--- src/rtl/eth_tx_pkg.sv ---
// Shared types and constants for the Ethernet TX control generator.
package eth_tx_pkg;

  typedef enum logic [3:0] {
    IDLE,
    PREAMBLE,
    SFD,
    DEST_ADDR,
    SRC_ADDR,
    LEN_TYPE,
    DATA,
    PAD,
    FCS,
    IFG
  } eth_tx_gen_state_t;

  localparam int cSFD_BYTES      = 1;
  localparam int cMAC_ADDR_BYTES = 6;
  localparam int cLEN_TYPE_BYTES = 2;
  localparam int cFCS_BYTES      = 4;

  // Width of the payload length status and of the per-field byte counter.
  localparam int cLEN_W = 11;

  // Clock cycles needed to move one byte over a PHY of the given width.
  function automatic int calc_cpb(input int data_w);
    return 8 / data_w;
  endfunction

endpackage

--- src/rtl/eth_tx_ctrl_gen_if.sv ---
// Control bus between the TX controller, the payload FIFO and the datapath.
interface eth_tx_ctrl_gen_if;
  import eth_tx_pkg::*;

  logic                eth_pkt_rdy;
  logic                fifo_empty;
  logic                fifo_last;
  logic                fifo_rd;
  logic                tx_en;
  logic                crc_en;
  logic                pad_en;
  logic                byte_load;
  logic                pkt_done;
  logic                abort;
  logic                len_err;
  logic [cLEN_W-1:0]   payload_len;
  eth_tx_gen_state_t   tx_ctrl_fsm_state;

  // Controller side.
  modport master (
    input  eth_pkt_rdy, fifo_empty, fifo_last,
    output fifo_rd, tx_en, crc_en, pad_en, byte_load, pkt_done,
           abort, len_err, payload_len, tx_ctrl_fsm_state
  );

  // FIFO / datapath side.
  modport slave (
    output eth_pkt_rdy, fifo_empty, fifo_last,
    input  fifo_rd, tx_en, crc_en, pad_en, byte_load, pkt_done,
           abort, len_err, payload_len, tx_ctrl_fsm_state
  );

endinterface

--- src/rtl/eth_tx_byte_timer.sv ---
// Byte timer: phase within a byte and byte index within the current field.
module eth_tx_byte_timer
  import eth_tx_pkg::*;
#(
  parameter int pCPB = 4
) (
  input  logic              clk_i,
  input  logic              rst_i,
  input  logic              clr_i,
  input  logic [cLEN_W-1:0] field_len_i,
  output logic              phase_zero_o,
  output logic              byte_boundary_o,
  output logic              field_done_o
);

  logic [2:0]        phase_q, phase_d;
  logic [cLEN_W-1:0] byte_q, byte_d;

  assign phase_zero_o    = (phase_q == 3'd0);
  assign byte_boundary_o = (phase_q == 3'(pCPB - 1));
  assign field_done_o    = byte_boundary_o && (byte_q == field_len_i - cLEN_W'(1));

  // Advance phase every cycle and the byte index at each byte boundary.
  always_comb begin
    // NOTE: defaults first so every path assigns every output; no latches.
    phase_d = phase_q;
    byte_d  = byte_q;
    if (clr_i) begin
      phase_d = '0;
      byte_d  = '0;
    end else if (byte_boundary_o) begin
      phase_d = '0;
      byte_d  = byte_q + cLEN_W'(1);
    end else begin
      phase_d = phase_q + 3'd1;
    end
  end

  // Counter registers.
  always_ff @(posedge clk_i or posedge rst_i) begin
    // NOTE: non-blocking assignments so all registers update from pre-edge values.
    if (rst_i) begin
      phase_q <= '0;
      byte_q  <= '0;
    end else begin
      phase_q <= phase_d;
      byte_q  <= byte_d;
    end
  end

endmodule

--- src/rtl/eth_tx_ctrl_gen.sv ---
// Ethernet TX frame sequencer: preamble through IFG, with padding,
// maximum-length truncation and underrun abort.
module eth_tx_ctrl_gen
  import eth_tx_pkg::*;
#(
  parameter int pDATA_W         = 2,
  parameter int pPREAMBLE_BYTES = 7,
  parameter int pMIN_PAYLOAD    = 46,
  parameter int pMAX_PAYLOAD    = 1500,
  parameter int pIFG_BYTES      = 12
) (
  input  logic              clk_i,
  input  logic              rst_i,
  eth_tx_ctrl_gen_if.master bus
);

  localparam int cCPB = calc_cpb(pDATA_W);

  eth_tx_gen_state_t state_q, state_d;
  logic [cLEN_W-1:0] payload_len_q, payload_len_d;
  logic              pkt_done_q, pkt_done_d;
  logic [cLEN_W-1:0] field_len;
  logic [cLEN_W:0]   len_inc;
  logic              phase_zero, byte_boundary, field_done;

  // Restart the byte timer whenever the field changes, including an abort
  // that happens mid-byte.
  eth_tx_byte_timer #(.pCPB(cCPB)) u_timer (
    .clk_i           (clk_i),
    .rst_i           (rst_i),
    .clr_i           (state_d != state_q),
    .field_len_i     (field_len),
    .phase_zero_o    (phase_zero),
    .byte_boundary_o (byte_boundary),
    .field_done_o    (field_done)
  );

  assign len_inc               = {1'b0, payload_len_q} + (cLEN_W + 1)'(1);
  assign bus.payload_len       = payload_len_q;
  assign bus.pkt_done          = pkt_done_q;
  assign bus.tx_ctrl_fsm_state = state_q;

  // Length of the current field in bytes; DATA ends on FIFO events instead.
  always_comb begin
    field_len = '0;
    case (state_q)
      PREAMBLE:  field_len = cLEN_W'(pPREAMBLE_BYTES);
      SFD:       field_len = cLEN_W'(cSFD_BYTES);
      DEST_ADDR: field_len = cLEN_W'(cMAC_ADDR_BYTES);
      SRC_ADDR:  field_len = cLEN_W'(cMAC_ADDR_BYTES);
      LEN_TYPE:  field_len = cLEN_W'(cLEN_TYPE_BYTES);
      PAD:       field_len = cLEN_W'(pMIN_PAYLOAD) - payload_len_q;
      FCS:       field_len = cLEN_W'(cFCS_BYTES);
      IFG:       field_len = cLEN_W'(pIFG_BYTES);
      default:   field_len = '0;
    endcase
  end

  // Next-state and output decode.
  always_comb begin
    state_d       = state_q;
    payload_len_d = payload_len_q;
    pkt_done_d    = 1'b0;
    bus.fifo_rd   = 1'b0;
    bus.tx_en     = 1'b0;
    bus.crc_en    = 1'b0;
    bus.pad_en    = 1'b0;
    bus.byte_load = 1'b0;
    bus.abort     = 1'b0;
    bus.len_err   = 1'b0;
    case (state_q)
      IDLE: begin
        if (bus.eth_pkt_rdy && !bus.fifo_empty) begin
          state_d       = PREAMBLE;
          payload_len_d = '0;
        end
      end
      PREAMBLE, SFD, DEST_ADDR, SRC_ADDR, LEN_TYPE: begin
        bus.tx_en     = 1'b1;
        bus.byte_load = phase_zero;
        bus.crc_en    = (state_q != PREAMBLE) && (state_q != SFD);
        if (field_done) begin
          case (state_q)
            PREAMBLE:  state_d = SFD;
            SFD:       state_d = DEST_ADDR;
            DEST_ADDR: state_d = SRC_ADDR;
            SRC_ADDR:  state_d = LEN_TYPE;
            default:   state_d = DATA;
          endcase
        end
      end
      DATA: begin
        bus.tx_en     = 1'b1;
        bus.byte_load = phase_zero;
        if (phase_zero && bus.fifo_empty) begin
          // Underrun: drop the frame without FCS, still honour the IFG.
          bus.abort = 1'b1;
          state_d   = IFG;
        end else begin
          bus.crc_en = 1'b1;
          if (byte_boundary) begin
            bus.fifo_rd   = 1'b1;
            payload_len_d = (&payload_len_q) ? payload_len_q : len_inc[cLEN_W-1:0];
            if (bus.fifo_last) begin
              state_d = (len_inc < (cLEN_W + 1)'(pMIN_PAYLOAD)) ? PAD : FCS;
            end else if (len_inc == (cLEN_W + 1)'(pMAX_PAYLOAD)) begin
              bus.len_err = 1'b1;
              state_d     = FCS;
            end
          end
        end
      end
      PAD: begin
        bus.tx_en     = 1'b1;
        bus.crc_en    = 1'b1;
        bus.pad_en    = 1'b1;
        bus.byte_load = phase_zero;
        if (field_done) state_d = FCS;
      end
      FCS: begin
        bus.tx_en     = 1'b1;
        bus.byte_load = phase_zero;
        if (field_done) state_d = IFG;
      end
      IFG: begin
        if (field_done) begin
          state_d    = IDLE;
          pkt_done_d = 1'b1;
        end
      end
      default: state_d = IDLE;
    endcase
  end

  // State, status and done-pulse registers.
  always_ff @(posedge clk_i or posedge rst_i) begin
    if (rst_i) begin
      state_q       <= IDLE;
      payload_len_q <= '0;
      pkt_done_q    <= 1'b0;
    end else begin
      state_q       <= state_d;
      payload_len_q <= payload_len_d;
      pkt_done_q    <= pkt_done_d;
    end
  end

endmodule

--- src/flat_wrapper.sv ---
// flat-port wrapper written by rule: the top's interface ports become plain ports
module eth_tx_ctrl_gen_flat import eth_tx_pkg::*;
#(
  parameter int pDATA_W         = 2,
  parameter int pPREAMBLE_BYTES = 7,
  parameter int pMIN_PAYLOAD    = 46,
  parameter int pMAX_PAYLOAD    = 1500,
  parameter int pIFG_BYTES      = 12
)
  (clk_i, rst_i, bus_eth_pkt_rdy, bus_fifo_empty, bus_fifo_last, bus_fifo_rd, bus_tx_en, bus_crc_en, bus_pad_en, bus_byte_load, bus_pkt_done, bus_abort, bus_len_err, bus_payload_len, bus_tx_ctrl_fsm_state);
  eth_tx_ctrl_gen_if bus_i ();
  input  logic clk_i;
  input  logic rst_i;
  input wire logic [$bits(bus_i.eth_pkt_rdy)-1:0] bus_eth_pkt_rdy;
  input wire logic [$bits(bus_i.fifo_empty)-1:0] bus_fifo_empty;
  input wire logic [$bits(bus_i.fifo_last)-1:0] bus_fifo_last;
  output wire logic [$bits(bus_i.fifo_rd)-1:0] bus_fifo_rd;
  output wire logic [$bits(bus_i.tx_en)-1:0] bus_tx_en;
  output wire logic [$bits(bus_i.crc_en)-1:0] bus_crc_en;
  output wire logic [$bits(bus_i.pad_en)-1:0] bus_pad_en;
  output wire logic [$bits(bus_i.byte_load)-1:0] bus_byte_load;
  output wire logic [$bits(bus_i.pkt_done)-1:0] bus_pkt_done;
  output wire logic [$bits(bus_i.abort)-1:0] bus_abort;
  output wire logic [$bits(bus_i.len_err)-1:0] bus_len_err;
  output wire logic [$bits(bus_i.payload_len)-1:0] bus_payload_len;
  output wire logic [$bits(bus_i.tx_ctrl_fsm_state)-1:0] bus_tx_ctrl_fsm_state;
  assign bus_i.eth_pkt_rdy = bus_eth_pkt_rdy;
  assign bus_i.fifo_empty = bus_fifo_empty;
  assign bus_i.fifo_last = bus_fifo_last;
  assign bus_fifo_rd = bus_i.fifo_rd;
  assign bus_tx_en = bus_i.tx_en;
  assign bus_crc_en = bus_i.crc_en;
  assign bus_pad_en = bus_i.pad_en;
  assign bus_byte_load = bus_i.byte_load;
  assign bus_pkt_done = bus_i.pkt_done;
  assign bus_abort = bus_i.abort;
  assign bus_len_err = bus_i.len_err;
  assign bus_payload_len = bus_i.payload_len;
  assign bus_tx_ctrl_fsm_state = bus_i.tx_ctrl_fsm_state;
  eth_tx_ctrl_gen #(.pDATA_W(pDATA_W), .pPREAMBLE_BYTES(pPREAMBLE_BYTES), .pMIN_PAYLOAD(pMIN_PAYLOAD), .pMAX_PAYLOAD(pMAX_PAYLOAD), .pIFG_BYTES(pIFG_BYTES)) u_core (.clk_i(clk_i), .rst_i(rst_i), .bus(bus_i));
endmodule
--- config.mk ---
export PLATFORM = asap7
export DESIGN_NAME = eth_tx_ctrl_gen_flat
export DESIGN_NICKNAME = d
export VERILOG_FILES = /design/src/rtl/eth_tx_pkg.sv /design/src/rtl/eth_tx_ctrl_gen_if.sv /design/src/rtl/eth_tx_byte_timer.sv /design/src/rtl/eth_tx_ctrl_gen.sv /design/src/flat_wrapper.sv
export SDC_FILE = /design/constraint.sdc
export NUM_CORES = 1
export LEC_CHECK = 0
export ABC_AREA = 1
export BUFFER_PORTS_ARGS = -buffer_cell BUFx4_ASAP7_75t_R
export CAP_MARGIN = 25
export CORE_MARGIN = 1.2
export CORE_UTILIZATION = 45
export CORNER = WC
export CTS_CLUSTER_SIZE = 12
export DETAILED_ROUTE_END_ITERATION = 6
export PLACE_DENSITY = 0.63
export SETUP_SLACK_MARGIN = 50.0
export SLEW_MARGIN = 20
export SYNTH_ARGS = -nofsm -noshare
export SYNTH_HDL_FRONTEND = slang
export SYNTH_HIERARCHICAL = 1
export SYNTH_MINIMUM_KEEP_SIZE = 0
export SYNTH_SLANG_ARGS = --single-unit
--- constraint.sdc ---
# times in ps, capacitances in fF
create_clock -name clk_i -period 1110 [get_ports clk_i]
set_input_delay 166.5 -clock clk_i [delete_from_list [all_inputs] [get_ports clk_i]]
set_output_delay 166.5 -clock clk_i [all_outputs]
set_load 0.5 [all_outputs]
==> flow_summary.ini, run 1 <==
[sta]
min_period_ps = 1012
final_hold_viol_count = 0
report.final.setup_viol = 0
clock.fmax_mhz = 988
worst_slew_margin_rel_pct = 46.7
unrepaired_setup_endpoints_after_global_routing = no
worst_clock_skew_ps = 7.73
finalCritPeriodShare_pct = 91.2
finalMaxSlewViolations = 0
slew_at_the_pin_closest_to_its_max_slew_limit_ps = 171
timing.setup.tns_ps = 0

[placed_design]
finalWeightedCongestion = 0.547
port_buffers = 27
place.detailed.hpwl_um = 696

[die]
placement_rows = 36
fp.dieH_um = 12.3
start_util_pct = 46.1
dieArea_um2 = 151
design.portCount = 28
core_area_um2 = 95.5
floorplan.die.width_um = 12.3

[clocking]
tritoncts_clock_tree = done
clk_path_buf_depth = 2
htree_num_levels = 2
clk_pin_slew_worst_paths_ps = 43
clockRootBuffer = BUFx2_ASAP7_75t_R
cts_buffers = 5
numClockSinks = 30
clock_latency_ps = 75
cts_hold_buffers = 0

[layout]
antenna_cells_inserted = 0
final_layout_size_suffix_gt1_share_pct = 29.4
finalNetCount = 438
synth_to_final_area_change_pct = 14.2

[yosys]
synth.area.top_cells = DFFASRHQNx1_ASAP7_75t_R 26%, NAND2x1_ASAP7_75t_R 8.5%, NOR2x1_ASAP7_75t_R 8.3%, INVx1_ASAP7_75t_R 5.8%, OAI21x1_ASAP7_75t_R 5.0%
synth_compound_area_share_pct = 16.8
predominant_post_synthesis_flop_cell = DFFASRHQNx1_ASAP7_75t_R
synth_largest_type_area_fraction_pct = 25.8
parity_gate_share_of_the_synthesized_area_counting_xor_and_xnor_cells_pct = 4.41
yosys.cell_types.count = 38
synthesis.area_um2 = 44.0
yosysWarnings = 34
synth_area_leader_cell = DFFASRHQNx1_ASAP7_75t_R
sequential_cell_area_fraction_in_the_yosys_report_pct = 25.8
combinational_family_with_the_most_area_after_synthesis = simple AND/OR/NAND/NOR gates
synth-adder-area-share_pct = 0
yosys.area_share.simple_pct = 41.8
post_synthesis_mean_instance_area_um2 = 0.117
synthArstFlopShare_pct = 100
post_synthesis_register_bit_count = 30
syn-instance-count = 376

[power_and_ir_drop]
worst_ir_drop_vdd_v = 0.000567
pwr_density_cell_mw_per_mm2 = 1000
total_power_mw = 0.0505
power_leakage_nw = 609

[routing]
avgRoutedWirePerCell_um = 1.68
ant_nets = 0
drt_first_pass_iters = 2
wl_m4_um = 49
drt-initial-drc-count = 58
m2_length_um = 339
wl_m3_um = 435
vias = 3179
remaining_drc_errors = 0
route.detailed.vias_per_inst = 6.31
detail_route.wirelength_um = 845

[worst_setup_path]
worst-endpoint-arrival_ps = 1058
r2r_setup_slack_ps = 98
setup.worst_path.end_class = flop
path_class = flop to flop
timing.critical_path.from_type = flop
required_ps = 1156
path_max_fanout = 12

[global_route]
grt_start_max_net_pins = 17
vias_in_the_first_global_route = 2983
wire_length_of_the_first_global_routing_pass_mm = 1.39
globalRoute.totalOverflow = 0
total_global_routing_track_utilization_pct = 7.15

[job]
cap_violations = 0

[worst_hold_path]
timing.hold.worst.class = flop to flop

[run_status]
status = complete, no violations
## flip-flops by register name, summed over array words and instances, names as in the netlist
signal	flops
u_core/u_timer/byte_q	11
u_core/bus.tx_ctrl_fsm_state	4
u_core/bus.pkt_done	1
u_core/u_timer/phase_q	3
u_core/bus.payload_len	11
## per-layer routing
metal / vias up / global-route usage [%] / part of all wire (%)
M7: - / 0 / 0
M6: 0 / 0 / 0
M5: 0 / 1.37 / 2.5
M4: 25 / 2.01 / 5.8
M3: 120 / 15.1 / 51
M2: 1760 / 16.1 / 40
M1: 1274 / - / -
## metrics by stage
| step | instance area, um^2 | util (%) | setup WS (ps) | hold WS [ps] | std cells |
|---|---|---|---|---|---|
| floorplan | 45.3 | - | 73.6 | 91.0 | 404 |
| global placement | 48.8 | 51.1 | 27.8 | 100 | 488 |
| detailed placement | 48.8 | 51.1 | 11.0 | 103 | 488 |
| CTS | 50.1 | 52.5 | 65.0 | 102 | 503 |
| global route | 50.3 | 52.6 | 51.4 | 106 | 504 |
| finish | 50.3 | 52.6 | 97.9 | 101 | 504 |
## critical path: stages, from the launching register on
cell                     delay (ps)
DFFASRHQNx1_ASAP7_75t_R         129
NOR2x2_ASAP7_75t_R               43
AOI21x1_ASAP7_75t_R              40
NOR2x1_ASAP7_75t_R               39
NOR2x1_ASAP7_75t_R               32
AND3x1_ASAP7_75t_R               54
AND2x2_ASAP7_75t_R               44
NOR2x1_ASAP7_75t_R               17
OA21x2_ASAP7_75t_R               34
OR4x1_ASAP7_75t_R                75
XOR2x2_ASAP7_75t_R               51
OAI21x1_ASAP7_75t_R              16
NOR3x1_ASAP7_75t_R               45
INVx2_ASAP7_75t_R                39
AND2x2_ASAP7_75t_R               44
NOR3x1_ASAP7_75t_R               25
NAND2x1_ASAP7_75t_R              22
NOR2x1_ASAP7_75t_R               28
INVx1_ASAP7_75t_R                23
OAI21x1_ASAP7_75t_R              17
NAND2x1_ASAP7_75t_R              28
NAND3x1_ASAP7_75t_R              30
INVx3_ASAP7_75t_R                35
OA21x2_ASAP7_75t_R               39
OA21x2_ASAP7_75t_R               31
## report_power, final
group | switching [mW] | total, mW | internal, mW | leakage [nW]
Sequential | 0.00142 | 0.0172 | 0.0157 | 55.2
Clock | 0.00807 | 0.0140 | 0.00596 | 8.02
Combinational | 0.0112 | 0.0193 | 0.00756 | 546
Total | 0.0206 | 0.0505 | 0.0292 | 609
## cell usage after synthesis, types with 2 or more instances
master                   count
NAND2x2_ASAP7_75t_R          8
NOR2x2_ASAP7_75t_R           8
OR4x1_ASAP7_75t_R            4
TIEHIx1_ASAP7_75t_R          2
AND3x2_ASAP7_75t_R           2
NOR3x1_ASAP7_75t_R           6
INVx3_ASAP7_75t_R            2
AOI21x1_ASAP7_75t_R         12
NOR2x1_ASAP7_75t_R          42
AND3x1_ASAP7_75t_R          19
AO21x1_ASAP7_75t_R          15
XNOR2x2_ASAP7_75t_R          2
INVx1_ASAP7_75t_R           58
NAND2x1_ASAP7_75t_R         43
XOR2x2_ASAP7_75t_R           9
OAI21x1_ASAP7_75t_R         19
OA21x2_ASAP7_75t_R          10
BUFx3_ASAP7_75t_R            3
AND4x1_ASAP7_75t_R           4
AO32x1_ASAP7_75t_R          10
BUFx2_ASAP7_75t_R           14
DFFASRHQNx1_ASAP7_75t_R     30
NAND3x1_ASAP7_75t_R         12
INVx2_ASAP7_75t_R            8
OR3x1_ASAP7_75t_R            6
AND2x2_ASAP7_75t_R          15
BUFx6f_ASAP7_75t_R           2
## repair_timing
| item | CTS | global route |
|---|---|---|
| setup buffers | 9 | 1 |
| pin swaps | 0 | 1 |
| resized for setup | 2 | 5 |
| setup endpoints to repair | 12 | 12 |
## area by class of cell
cell class / instances / area [um^2]
Clock buffer: 6 / 0.539
Tie cell: 30 / 1.31
Tap cell: 72 / 2.10
Sequential cell: 30 / 11.4
Inverter: 69 / 3.34
Timing Repair Buffer: 41 / 3.85
Multi-Input combinational cell: 256 / 27.8
Fill cell: 542 / 45.2
## logic make-up (layout without fill, tap and decap cells)
kind of cell | count (synthesis) | in the layout
compound gates | 68 | 68
xor+xnor | 12 | 12
buf+inv | 88 | 116
flops | 30 | 30
other cells | 2 | 30
simple gates | 176 | 176
## final timing paths
| path | cells after the start | end | startpoint |
|---|---|---|---|
| min | 1 | u_core/u_timer/byte_q[3] | u_core/u_timer/byte_q[3] |
| min reg2reg | 1 | u_core/u_timer/byte_q[3] | u_core/u_timer/byte_q[3] |
| max | 24 | u_core/u_timer/byte_q[0] | u_core/bus.payload_len[0] |
| max reg2reg | 24 | u_core/u_timer/byte_q[0] | u_core/bus.payload_len[0] |
| min in group asynchronous | 2 | u_core/bus.payload_len[8] | rst_i |
| max in group asynchronous | 2 | u_core/u_timer/phase_q[2] | rst_i |
## layout by cell type (no fill, tap or decap), types with 2 or more instances in the layout
cell                     netlist  layout
NAND3x1_ASAP7_75t_R           12      12
OR3x1_ASAP7_75t_R              6       5
BUFx3_ASAP7_75t_R              3       5
OR4x1_ASAP7_75t_R              4       4
XOR2x2_ASAP7_75t_R             9       9
AND4x1_ASAP7_75t_R             4       4
DFFASRHQNx1_ASAP7_75t_R       30      30
NOR3x1_ASAP7_75t_R             6       6
BUFx4_ASAP7_75t_R              0      27
INVx3_ASAP7_75t_R              2       3
INVx1_ASAP7_75t_R             58      53
OR3x2_ASAP7_75t_R              1       2
AND3x2_ASAP7_75t_R             2       3
NAND2x2_ASAP7_75t_R            8       8
AO21x1_ASAP7_75t_R            15      14
OAI21x1_ASAP7_75t_R           19      19
AOI21x1_ASAP7_75t_R           12      12
TIEHIx1_ASAP7_75t_R            2      30
AND3x1_ASAP7_75t_R            19      18
AO32x1_ASAP7_75t_R            10      10
AND2x2_ASAP7_75t_R            15      15
XNOR2x2_ASAP7_75t_R            2       2
OA21x2_ASAP7_75t_R            10      10
NOR2x2_ASAP7_75t_R             8       8
NAND2x1_ASAP7_75t_R           43      43
NOR2x1_ASAP7_75t_R            42      42
BUFx2_ASAP7_75t_R             14      14
INVx2_ASAP7_75t_R              8      12
Power figures use the tool's default switching activity.
==> inputs of run 2 (changes only) <==
--- a/config.mk
+++ b/config.mk
@@ -9,11 +9,11 @@
 export BUFFER_PORTS_ARGS = -buffer_cell BUFx4_ASAP7_75t_R
 export CAP_MARGIN = 25
 export CORE_MARGIN = 1.2
-export CORE_UTILIZATION = 45
+export CORE_UTILIZATION = 50
 export CORNER = WC
 export CTS_CLUSTER_SIZE = 12
 export DETAILED_ROUTE_END_ITERATION = 6
-export PLACE_DENSITY = 0.63
+export PLACE_DENSITY = 0.68
 export SETUP_SLACK_MARGIN = 50.0
 export SLEW_MARGIN = 20
 export SYNTH_ARGS = -nofsm -noshare
==> run 2 against run 1 <==
Against the previous run: final cell count fell by 0.20%; non-clock buffer count rose by 1; wire length fell by 2.2%; sequential share of layout area fell by 0.085 points; critical endpoint unchanged; count of clock-buffer cells in the layout rose by 2; fmax fell by 0.38%; die area fell by 8.1%.
==> flow_summary.ini, run 2 (synthesized netlist as in run 1, its figures left out) <==
[worst_setup_path]
timing.critical_path.from = u_core/bus.tx_ctrl_fsm_state[3]
path_class = flop to flop
timing.critical_path.slowest_stage_cell = DFFASRHQNx1_ASAP7_75t_R
required_ps = 1161
worst-endpoint-arrival_ps = 1067
largest_incremental_delay_on_the_critical_path_ps = 123
setup.worst_path.end_class = flop
path_max_fanout = 12
r2r_startpoint = u_core/bus.tx_ctrl_fsm_state[3]
timing.critical_path.from_type = flop

[worst_hold_path]
worstHoldStart = u_core/u_timer/byte_q[3]
timing.hold.worst.class = flop to flop

[layout]
register_area_um2 = 11.4
commonest_non_fill_non_tap_cell_in_the_layout = INVx1_ASAP7_75t_R
synth_to_final_area_change_pct = 14.7
multi_input_comb_area_um2 = 27.8
antenna_cells_inserted = 0
finalNetCount = 439
fill_count = 478
layout_common_cells = 53 x INVx1_ASAP7_75t_R, 43 x NAND2x1_ASAP7_75t_R, 42 x NOR2x1_ASAP7_75t_R
layout.cell_area.non_filler_um2 = 50.5
final_layout_size_suffix_gt1_share_pct = 29.9
layout.core_utilization_pct = 59.2

[global_route]
grt_start_max_net_pins = 17
wire_length_of_the_first_global_routing_pass_mm = 1.37
total_global_routing_track_utilization_pct = 7.65
grt.m3_usage_pct = 16.7
grt_most_used_layer = M3
grt_use_m4_pct = 1.98
global_route_track_usage_on_m2_pct = 16.6
globalRoute.totalOverflow = 0
vias_in_the_first_global_route = 2938

[placed_design]
place_ws_ps = 28.6
dpl-instance-area_um2 = 48.8
port_buffers = 27
place.detailed.hpwl_um = 678
finalWeightedCongestion = 0.540

[routing]
drt-initial-drc-count = 31
ant_nets = 0
drt_first_pass_iters = 3
vias = 3128
detail_route.wirelength_um = 826
remaining_drc_errors = 0
avgRoutedWirePerCell_um = 1.64
route.detailed.vias_per_inst = 6.22

[die]
floorplan.die.width_um = 11.8
placement_rows = 34
fp.dieH_um = 11.8
dieArea_um2 = 139
core_area_um2 = 85.3
start_util_pct = 51.6
design.portCount = 28

[job]
cap_violations = 0

[power_and_ir_drop]
worst_ir_drop_vdd_v = 0.000428
power_leakage_nw = 614
pwr_density_cell_mw_per_mm2 = 1090

[clocking]
htree_num_levels = 2
clk_path_buf_depth = 2
numClockSinks = 30
clock_latency_ps = 76
cts_buffers = 5
cts_hold_buffers = 0
clockRootBuffer = BUFx2_ASAP7_75t_R
tritoncts_clock_tree = done
clk_pin_slew_worst_paths_ps = 48

[sta]
unrepaired_setup_endpoints_after_global_routing = no
hold_ws_ps = 97.1
finalMaxSlewViolations = 0
final.setup.worst_slack_ps = 94.1
finalCritPeriodShare_pct = 91.5
report.final.setup_viol = 0
final_hold_viol_count = 0
worst_slew_margin_rel_pct = 24.6
min_period_ps = 1016
worst_clock_skew_ps = 8.09
clock.fmax_mhz = 984
slew_at_the_pin_closest_to_its_max_slew_limit_ps = 241
timing.setup.tns_ps = 0

[run_status]
status = complete, no violations
## run 2: cell types whose count changed in the layout (fill, tap and decap cells not counted), sizes merged
cell / previous run / this run
BUF: 47 / 50
## run 2: routing by layer
layer  vias up  routed length, um
M1        1277                  -
M2        1686                321
M3         139                427
M4          26                 54
M5           0                 22
M6           0                  0
M7           -                  0
## run 2: through the flow
stage | cells | total power, mW
after floorplan | 404 | 0.0344
after global placement | 485 | 0.0364
after detailed placement | 485 | 0.0365
after CTS | 494 | 0.0549
after global routing | 503 | 0.0573
final | 503 | 0.0551
## run 2: cell type report
class / instances / share of cell area (%)
repair buffers: 42 / 7.68
inverters: 69 / 6.61
clock buffers: 8 / 1.62
multi-input cells: 256 / 55.0
flip-flops and latches: 30 / 22.5
well taps: 68 / 3.93
tie cells: 30 / 2.60
## run 2: path summary, 6_finish.rpt
check / end / slack [ps] / cells past startpoint
worst min-delay path: u_core/u_timer/byte_q[3] / 97 / 1
max in group asynchronous: u_core/bus.payload_len[2] / 899 / 2
worst max register to register: u_core/u_timer/byte_q[0] / 94 / 27
worst min register to register: u_core/u_timer/byte_q[3] / 97 / 1
min in group asynchronous: u_core/u_timer/phase_q[2] / 135 / 2
worst max-delay path: u_core/u_timer/byte_q[0] / 94 / 27
## run 2: what timing repair did
action,4_1_cts,5_1_grt
pin swaps,0,2
endpoints found under the hold margin,0,0
resized for setup,1,7
setup endpoints to repair,12,12
setup buffers,1,9
## run 2: power breakdown
group	switching, mW	internal (mW)	total [mW]
Sequential	0.00138	0.0157	0.0171
Combinational	0.0112	0.00782	0.0196
Clock	0.00884	0.00957	0.0184
## run 2: critical path, delay by kind of cell (launching register included)
| family | cells | cell delay (ps) |
|---|---|---|
| AO/OA/AOI/OAI | 5 | 131 |
| buffers and inverters | 7 | 239 |
| flip-flops | 1 | 123 |
| AND/OR/NAND/NOR | 15 | 492 |
